`src/rtl/fifo_wr_feeder.sv`:
```
`default_nettype none
// ============================================================================
// Module  : fifo_wr_feeder
// Brief   : Write-side stream front end for the async FIFO: 2-entry skid
//           buffer, lag-compensated overflow guard, registered fill level.
// Rev     : 1.0  initial release
// ============================================================================
module fifo_wr_feeder #(
    parameter int D_WIDTH   = 8,
    parameter int P_SIZE    = 5,
    parameter int AF_THRESH = 12
) (
    input  logic               w_clk,
    input  logic               w_rstn,
    input  logic               s_valid,
    input  logic [D_WIDTH-1:0] s_data,
    output logic               s_ready,
    input  logic               full,
    input  logic [P_SIZE-1:0]  gray_w_ptr,
    input  logic [P_SIZE-1:0]  sync_rd_ptr,
    output logic               w_inc,
    output logic [D_WIDTH-1:0] w_data,
    output logic [P_SIZE-1:0]  w_level,
    output logic               almost_full
);

    localparam int                DEPTH   = 2 ** (P_SIZE - 1);
    localparam logic [P_SIZE-1:0] C_DEPTH = P_SIZE'(DEPTH);
    localparam logic [P_SIZE-1:0] C_AF    = P_SIZE'(AF_THRESH);

    function automatic logic [P_SIZE-1:0] gray2bin(input logic [P_SIZE-1:0] g);
        logic [P_SIZE-1:0] b;
        b[P_SIZE-1] = g[P_SIZE-1];
        for (int i = P_SIZE - 2; i >= 0; i--) begin
            b[i] = b[i+1] ^ g[i];
        end
        return b;
    endfunction

    logic               r_out_valid;
    logic [D_WIDTH-1:0] r_out_data;
    logic               r_skid_valid;
    logic [D_WIDTH-1:0] r_skid_data;
    logic               r_s_ready;
    logic               r_inc_q;
    logic [P_SIZE-1:0]  r_level;
    logic               r_af;

    logic [P_SIZE-1:0]  w_raw_level;
    logic [P_SIZE-1:0]  w_eff_level;
    logic               w_can_write;
    logic               w_write;
    logic               w_accept;
    logic               w_out_valid_nxt;
    logic [D_WIDTH-1:0] w_out_data_nxt;
    logic               w_skid_valid_nxt;
    logic [D_WIDTH-1:0] w_skid_data_nxt;

    // gray_w_ptr trails the real write count by one cycle; r_inc_q covers
    // the write that is committed but not yet visible.
    assign w_raw_level = gray2bin(gray_w_ptr) - gray2bin(sync_rd_ptr);
    assign w_eff_level = w_raw_level + {{(P_SIZE-1){1'b0}}, r_inc_q};
    assign w_can_write = !full && (w_eff_level < C_DEPTH);
    assign w_write     = r_out_valid && w_can_write;
    assign w_accept    = s_valid && r_s_ready;

    always_comb begin
        w_out_valid_nxt  = r_out_valid;
        w_out_data_nxt   = r_out_data;
        w_skid_valid_nxt = r_skid_valid;
        w_skid_data_nxt  = r_skid_data;
        if (!r_out_valid || w_write) begin
            if (r_skid_valid) begin
                w_out_valid_nxt  = 1'b1;
                w_out_data_nxt   = r_skid_data;
                w_skid_valid_nxt = w_accept;
                if (w_accept) begin
                    w_skid_data_nxt = s_data;
                end
            end else if (w_accept) begin
                w_out_valid_nxt = 1'b1;
                w_out_data_nxt  = s_data;
            end else begin
                w_out_valid_nxt = 1'b0;
            end
        end else if (w_accept) begin
            w_skid_valid_nxt = 1'b1;
            w_skid_data_nxt  = s_data;
        end
    end

    // r_s_ready resets low and first rises on the edge after reset release,
    // so it doubles as the reset-done marker.
    always_ff @(posedge w_clk or negedge w_rstn) begin
        if (!w_rstn) begin
            r_out_valid  <= 1'b0;
            r_out_data   <= '0;
            r_skid_valid <= 1'b0;
            r_skid_data  <= '0;
            r_s_ready    <= 1'b0;
            r_inc_q      <= 1'b0;
            r_level      <= '0;
            r_af         <= 1'b0;
        end else begin
            r_out_valid  <= w_out_valid_nxt;
            r_out_data   <= w_out_data_nxt;
            r_skid_valid <= w_skid_valid_nxt;
            r_skid_data  <= w_skid_data_nxt;
            r_s_ready    <= !w_skid_valid_nxt;
            r_inc_q      <= w_write;
            r_level      <= w_eff_level;
            r_af         <= (w_eff_level >= C_AF);
        end
    end

    assign s_ready     = r_s_ready;
    assign w_inc       = w_write;
    assign w_data      = r_out_data;
    assign w_level     = r_level;
    assign almost_full = r_af;

endmodule
`default_nettype wire

```
`config.mk`:
```
export PLATFORM = asap7
export DESIGN_NAME = fifo_wr_feeder
export DESIGN_NICKNAME = d
export VERILOG_FILES = /design/src/rtl/fifo_wr_feeder.sv
export SDC_FILE = /design/constraint.sdc
export NUM_CORES = 1
export LEC_CHECK = 0
export BUFFER_PORTS_ARGS = -buffer_cell BUFx3_ASAP7_75t_R
export CAP_MARGIN = 20
export CORE_MARGIN = 1
export CORE_UTILIZATION = 36
export CORNER = BC
export CTS_BUF_LIST = BUFx4_ASAP7_75t_R
export DETAILED_ROUTE_END_ITERATION = 6
export PLACE_DENSITY = 0.67
export REMOVE_ABC_BUFFERS = 1
export SYNTH_ARGS = -nofsm -noshare
export SYNTH_HDL_FRONTEND = slang
export SYNTH_SLANG_ARGS = --single-unit
```
`constraint.sdc`:
```
# times in ps, capacitances in fF
create_clock -name w_clk -period 620 [get_ports w_clk]
set_input_delay 93 -clock w_clk [delete_from_list [all_inputs] [get_ports w_clk]]
set_output_delay 93 -clock w_clk [all_outputs]
set_load 2 [all_outputs]
```
# Yosys cells after proc, flatten, opt, wreduce, memory -nomap -nowiden
# Cells that the tools add are included.
[word_totals]
ff_bits = 26
out_inout_bits = 16
word_cells = 40
[op_classes]
n_addsub = 2
magnitude_cmp = 2
n_eq_ne = 1
mux = 10
bitwise = 8
n_reduce_logical = 9
[ops]
columns = ["operator", "n"]
rows = [
  ["8-bit 2-to-1 mux", 5],
  ["1-bit bitwise XOR", 8],
  ["5-bit by 1-bit adder with 5-bit output", 1],
  ["5-bit by 4-bit >= comparator with 1-bit output, second input constant", 1],
  ["5-bit < comparator, second input constant", 1],
  ["1-bit 2-to-1 mux", 5],
  ["5-bit subtractor", 1],
  ["1-bit logical AND", 3],
  ["1-bit logical NOT", 3],
  ["2-bit inequality test, second input constant", 1],
  ["2-bit AND reduction", 1],
  ["2-bit nonzero test", 1],
  ["1-bit logical OR", 1],
]

# Depth between registers and ports, before layout
# Gate-level depths: netlist of run 1.
[logic_depth]
depth_word = 12
mapped_depth = 15
ltp_nobuf = 14

# Least setup slack after synthesis of run 1
# OpenSTA, ideal clock, no wires.
[synth_path]
path_type = "input port to output port"
from = "input sync_rd_ptr[3]"
to = "output w_inc"
arrival_ps = 433.0
required_time_ps = 527.0
path_slack_ps = 94.0
stages = 14
path_cell_list = "XNOR2x2 -> XOR2x2 -> XNOR2x2 -> XNOR2x2 -> XOR2x2 -> NOR2x1 -> FAx1 -> INVx1 -> OA21x2 -> OA211x2 -> AOI211x1 -> XOR2x2 -> OR3x4 -> INVx1"
[synth_via]
elab_chain_len = 9
[synth_lines]
columns = ["item", "line_no", "source"]
rows = [
  ["from (decl)", "20", "input logic [P_SIZE-1:0] sync_rd_ptr,"],
  ["1-bit bitwise XOR *", "35", "b[i] = b[i+1] ^ g[i];"],
  ["1-bit bitwise XOR (3 in a row)", "35", ""],
  ["5-bit subtractor *", "61", "assign w_raw_level = gray2bin(gray_w_ptr) - gray2bin(sync_rd_ptr);"],
  ["5-bit by 1-bit adder with 5-bit output *", "62", "assign w_eff_level = w_raw_level + {{(P_SIZE-1){1'b0}}, r_inc_q};"],
  ["named net w_eff_level[4]", "50", "logic [P_SIZE-1:0] w_eff_level;"],
  ["5-bit < comparator *", "63", "assign w_can_write = !full && (w_eff_level < C_DEPTH);"],
  ["1-bit logical AND *", "63", ""],
  ["1-bit logical AND *", "64", "assign w_write = r_out_valid && w_can_write;"],
  ["to (decl)", "21", "output logic w_inc,"],
]
# Mark *: on every way through the listed nets, which the timed path passes. The rest lies on a longest branch.

# Worst setup path in the final report of run 1
[layout_path]
from = "input gray_w_ptr[3]"
to = "output w_inc"
[layout_via]
elab_chain_len = 9
[layout_lines]
columns = ["item", "line_no", "source"]
rows = [
  ["from (decl)", "19", "input logic [P_SIZE-1:0] gray_w_ptr,"],
  ["1-bit bitwise XOR *", "35", ""],
  ["1-bit bitwise XOR (3 in a row)", "35", ""],
  ["5-bit subtractor *", "61", ""],
  ["5-bit by 1-bit adder with 5-bit output *", "62", ""],
  ["named net w_eff_level[4]", "50", ""],
  ["5-bit < comparator *", "63", ""],
  ["1-bit logical AND *", "63", ""],
  ["1-bit logical AND *", "64", ""],
]
# Marked as above.

==> results.cfg, run 1 <==
[global_routing]
grt_pass1_vias = 1504
globalRoute.totalOverflow = 0
grt_pass1_wl_um = 668
track_usage_pct = 5.10
grt_max_degree = 27

[logic_synthesis]
yosysTopAreaCell = DFFASRHQNx1
synth.most_common_cell = INVx1
async_reset_ff_share_pct = 100
synth_ff_type = DFFASRHQNx1
synthXorXnorAreaFrac_pct = 11.6
yosys-top-cells-area = DFFASRHQNx1 (41%), INVx1 (6.6%), XNOR2x2 (6.1%)
ys_types = 33
synth_seq_area_share_pct = 41.5
syn-cell-area_um2 = 23.8
synth_comb_area_leader = compound AO/OA/AOI/OAI gates
synthSimpleGateAreaFrac_pct = 16.4
synth-compound-area-share_pct = 19.1
yosys_register_bits = 26
synth_fa_ha_area_share_pct = 1.72
yosys_warnings = 1
synth_cells = 165
synth_top_area_share_pct = 41.5
synth_commonest_cells = INVx1 (36), DFFASRHQNx1 (26), NAND2x1 (15)
avgSynthCellArea_um2 = 0.144

[floorplanning]
die_width_um = 10.1
core_region_area_um2 = 63.0
die-area_um2 = 102
start_util_pct = 37.7
rows = 29
die_h_um = 10.1
ioPinCount = 38

[sta]
rsz0062_at_grt = no
min_period_ps = 567
post-route-period-util_pct = 91.4
hold_violations = 0
slew_violations = 0
fin_tns_setup_ps = 0
worstMarginPinSlew_ps = 104
skew_ps = 2.35
setup_viol = 0
fmax_mhz = 1760
slew_headroom_pct = 67.5

[drt]
drtIter0Drc = 25
vias_per_cell = 5.70
routed_wl_um = 400
ant_nets = 0
wl_per_cell_um = 1.42
drc = 0
drt_first_pass_iters = 3
vias = 1606

[finish]
area_growth_pct = 24.1
diodes = 0
seq_area_um2 = 9.86
nNetsFinal = 249
layout-drive-gt1-share_pct = 34.4
fill_cells = 367
multi_input_area_um2 = 11.6

[worst_setup_path]
cp-end-kind = primary output
r2r-start = r_inc_q
crit_family = XOR/XNOR gates
slowest_stage = XOR2x2
path_max_fanout = 5
critical_path_class = primary input to primary output
arrival_ps = 474
crit_path_frequent_cell = XOR2x2
worst-path-buf-inv = 4
max_stage_delay_ps = 35
cp-start-kind = primary input
worst_ep_required_time_ps = 527
worstPathCellList = BUFx3, XNOR2x1, XNOR2x1, XNOR2x2, XOR2x2, XOR2x2, NOR2x1, FAx1, INVx1, OA21x2, OA211x2, AOI211x1, XOR2x2, OR3x4, INVx1, BUFx3
cp-startpoint = gray_w_ptr[3]

[hold_path]
hp-class = flop to flop
hold_start = w_data[3]

[clocking]
clock_latency_ps = 41
cts_hold_buf = 0
htree_levels = 1
cts_buffers = 3
cts_buffer_depth = 2
clock-sinks = 26
cts_resized = 0
root_buffer = BUFx4
cts_setup_buffers = 0
path_clk_slew_ps = 21
cts_tree = built

[placed_design]
numPortBuffers = 37
hpwl_um = 314
gp_congestion = 0.496

[status]
status = finished clean

[power]
ir_drop_mv = 2.10
powerDensity_mw_per_mm2 = 12600
p_leak_nw = 14.9
finalPower_uw = 372

[flow_run]
cap_violations = 0
==> stage by stage <==
step / setup WS (ps) / util, % / cells / area, µm² / hold slack, ps
after floorplan: 94.0 / - / 183 / 24.2 / 37.2
after global placement: 56.5 / 46.2 / 278 / 29.1 / 38.4
after detailed placement: 52.2 / 46.2 / 278 / 29.1 / 38.6
after CTS: 51.6 / 46.8 / 282 / 29.5 / 38.7
after global routing: 38.5 / 46.8 / 282 / 29.5 / 40.1
final: 53.4 / 46.8 / 282 / 29.5 / 38.7
==> state kept, by name, indices dropped and copies added, names as in the netlist <==
signal	cells
w_data	8
r_out_valid	1
almost_full	1
w_level	5
r_inc_q	1
s_ready	1
r_skid_valid	1
r_skid_data	8
==> cells by family after synthesis <==
group / count (synthesis)
DFF: 26
xor gates and xnor gates: 17
buffers and inverters: 43
adders and majority gates: 2
AOI/OAI and AO/OA: 39
other: 1
and+or+nand+nor: 37
==> layout by cell type (no fill, tap or decap), drive strengths merged, types with 4 or more instances in the layout <==
cell	instances
AND4	8
AO21	9
AOI22	6
BUF	40
DFFASRHQN	26
INV	37
NAND2	15
NAND3	4
OA211	11
TIEHI	26
XNOR2	11
XOR2	6
==> path summary, 6_finish.rpt <==
path	depth (start not counted)	end	slack, ps
min in group asynchronous	1	w_data[5]	54
min	1	w_data[3]	39
max in group asynchronous	1	r_skid_data[1]	552
min reg2reg	1	w_data[3]	39
max	16	w_inc	53
max reg2reg	9	s_ready	311
==> layer usage <==
| layer | vias to the layer above | part of all wire (%) | wire, µm | track usage [%] |
|---|---|---|---|---|
| M7 | - | 0 | 0 | 0 |
| M6 | 0 | 0 | 0 | 0 |
| M5 | 0 | 6.3 | 25 | 2.62 |
| M4 | 29 | 9.3 | 37 | 1.30 |
| M3 | 103 | 47 | 187 | 9.99 |
| M2 | 847 | 38 | 150 | 11.1 |
| M1 | 627 | - | - | - |
==> power by group <==
part | switching, mW | total (mW) | internal (mW) | leakage [nW]
Sequential | 0.0236 | 0.135 | 0.112 | 3.09
Clock | 0.0199 | 0.0325 | 0.0126 | 0.277
Combinational | 0.0996 | 0.204 | 0.105 | 11.6
==> cell type report <==
type,count,share of cell area (%)
tap,58,5.73
timing repair buffer,37,11.0
clock inverter,1,0.247
clock buffer,3,1.04
inverter,36,5.34
sequential,26,33.4
tie,26,3.86
multi-input combinational,95,39.4
Power figures use the tool's default switching activity.
==> inputs of run 2 (changes only) <==
REMOVE_ABC_BUFFERS = default   (was 1)
==> run 2 against run 1 <==
Compared with the run above:
- clock power down 5%
- critical path depth did not move
- total power is 0.38% lower
- fmax about the same
- worst hold slack worse by 0.46 ps
- via count fell by 3.2%
- largest power group unchanged
==> results.cfg, run 2 (synthesized netlist as in run 1, its figures left out) <==
[status]
status = finished clean

[sta]
post-route-period-util_pct = 91.4
slew_violations = 0
fmax_mhz = 1760
skew_ps = 2.15
fin_tns_setup_ps = 0
worstMarginPinSlew_ps = 105
slew_headroom_pct = 67.2
rsz0062_at_grt = no
min_period_ps = 567
hold_violations = 0
setup_viol = 0

[finish]
mostFrequentLayoutCells = BUFx3 (37), INVx1 (36), DFFASRHQNx1 (26), TIEHIx1 (26), NAND2x1 (15)
nNetsFinal = 249
diodes = 0
design_area_um2 = 29.5
final_common_cell = BUFx3
area_growth_pct = 24.1
layout-drive-gt1-share_pct = 34.4

[placed_design]
numPortBuffers = 37
gp_congestion = 0.494
placed_cell_area_um2 = 29.1
hpwl_um = 322

[hold_path]
hold_start = w_data[5]
hp-class = flop to flop
whs_path_depth = 1
holdPathEnd = w_data[5]

[global_routing]
grt_pass1_vias = 1585
grt_max_degree = 27
grt_pass1_wl_um = 673
globalRoute.totalOverflow = 0
track_usage_pct = 5.08

[drt]
drtIter0Drc = 35
routed_wl_um = 403
drt_first_pass_iters = 2
drc = 0
vias = 1554
vias_per_cell = 5.51
ant_nets = 0
wl_per_cell_um = 1.43

[worst_setup_path]
cp-end-kind = primary output
r2r_slack_ps = 314
r2r_end = r_skid_data[0]
rr_worst_depth = 9
cp-start-kind = primary input
path_max_fanout = 5
r2r-start = r_inc_q
worst_ep_required_time_ps = 527
arrival_ps = 474
critical_path_class = primary input to primary output

[floorplanning]
die_h_um = 10.1
die-area_um2 = 102
core_region_area_um2 = 63.0
die_width_um = 10.1
rows = 29
start_util_pct = 37.7
ioPinCount = 38

[clocking]
path_clk_slew_ps = 20
cts_setup_buffers = 0
htree_levels = 1
cts_resized = 0
cts_tree = built
cts_buffers = 3
root_buffer = BUFx4
clock_latency_ps = 40
cts_hold_buf = 0
cts_buffer_depth = 2
clock-sinks = 26

[power]
p_leak_nw = 14.9
powerDensity_mw_per_mm2 = 12600
ir_drop_mv = 2.47

[flow_run]
cap_violations = 0
-- run 2: critical path, stage by stage --
cell	delay, ps
BUFx3	13
XNOR2x1	26
XNOR2x1	28
XNOR2x2	28
XOR2x2	28
XOR2x2	28
NOR2x1	10
FAx1	30
INVx1	19
OA21x2	21
OA211x2	27
AOI211x1	27
XOR2x2	34
OR3x4	33
INVx1	9
BUFx3	14
-- run 2: worst max path at each step --
stage	cells after the start	end	from	slack [ps]
floorplan	14	w_inc	sync_rd_ptr[3]	94
global placement	16	w_inc	gray_w_ptr[3]	57
detailed placement	16	w_inc	gray_w_ptr[3]	53
CTS	16	w_inc	gray_w_ptr[3]	53
global route	16	w_inc	gray_w_ptr[3]	39
finish	16	w_inc	gray_w_ptr[3]	53
-- run 2: per-stage QoR --
step	instances	hold WS [ps]	util (%)	worst slack [ps]	total power [mW]
after CTS	282	38.7	46.8	53.0	0.374
after global routing	282	39.9	46.8	39.4	0.386
after global placement	278	38.4	46.2	56.9	0.342
after floorplan	190	37.2	-	94.0	0.300
final	282	38.3	46.8	53.4	0.371
after detailed placement	278	38.6	46.2	53.2	0.344
-- run 2: area by class of cell --
cell class | count | area (µm²)
fill | 362 | 33.5
inverter | 36 | 1.57
clock buffer | 3 | 0.306
tap | 58 | 1.69
multi-input combinational | 95 | 11.6
sequential | 26 | 9.86
timing repair buffer | 37 | 3.24
clock inverter | 1 | 0.0583
tie | 26 | 1.14
-- run 2: per-layer routing --
layer / vias up / wire length (µm) / global-route usage (%)
M1: 627 / - / -
M4: 22 / 41 / 1.54
M3: 77 / 191 / 10.1
M5: 0 / 23 / 2.24
M6: 0 / 0 / 0
M2: 828 / 146 / 10.9
M7: - / 0 / 0
-- run 2: power breakdown --
part | internal (mW) | switching (mW)
sequential | 0.112 | 0.0235
combinational | 0.105 | 0.0999
clock | 0.0123 | 0.0186
total | 0.229 | 0.142
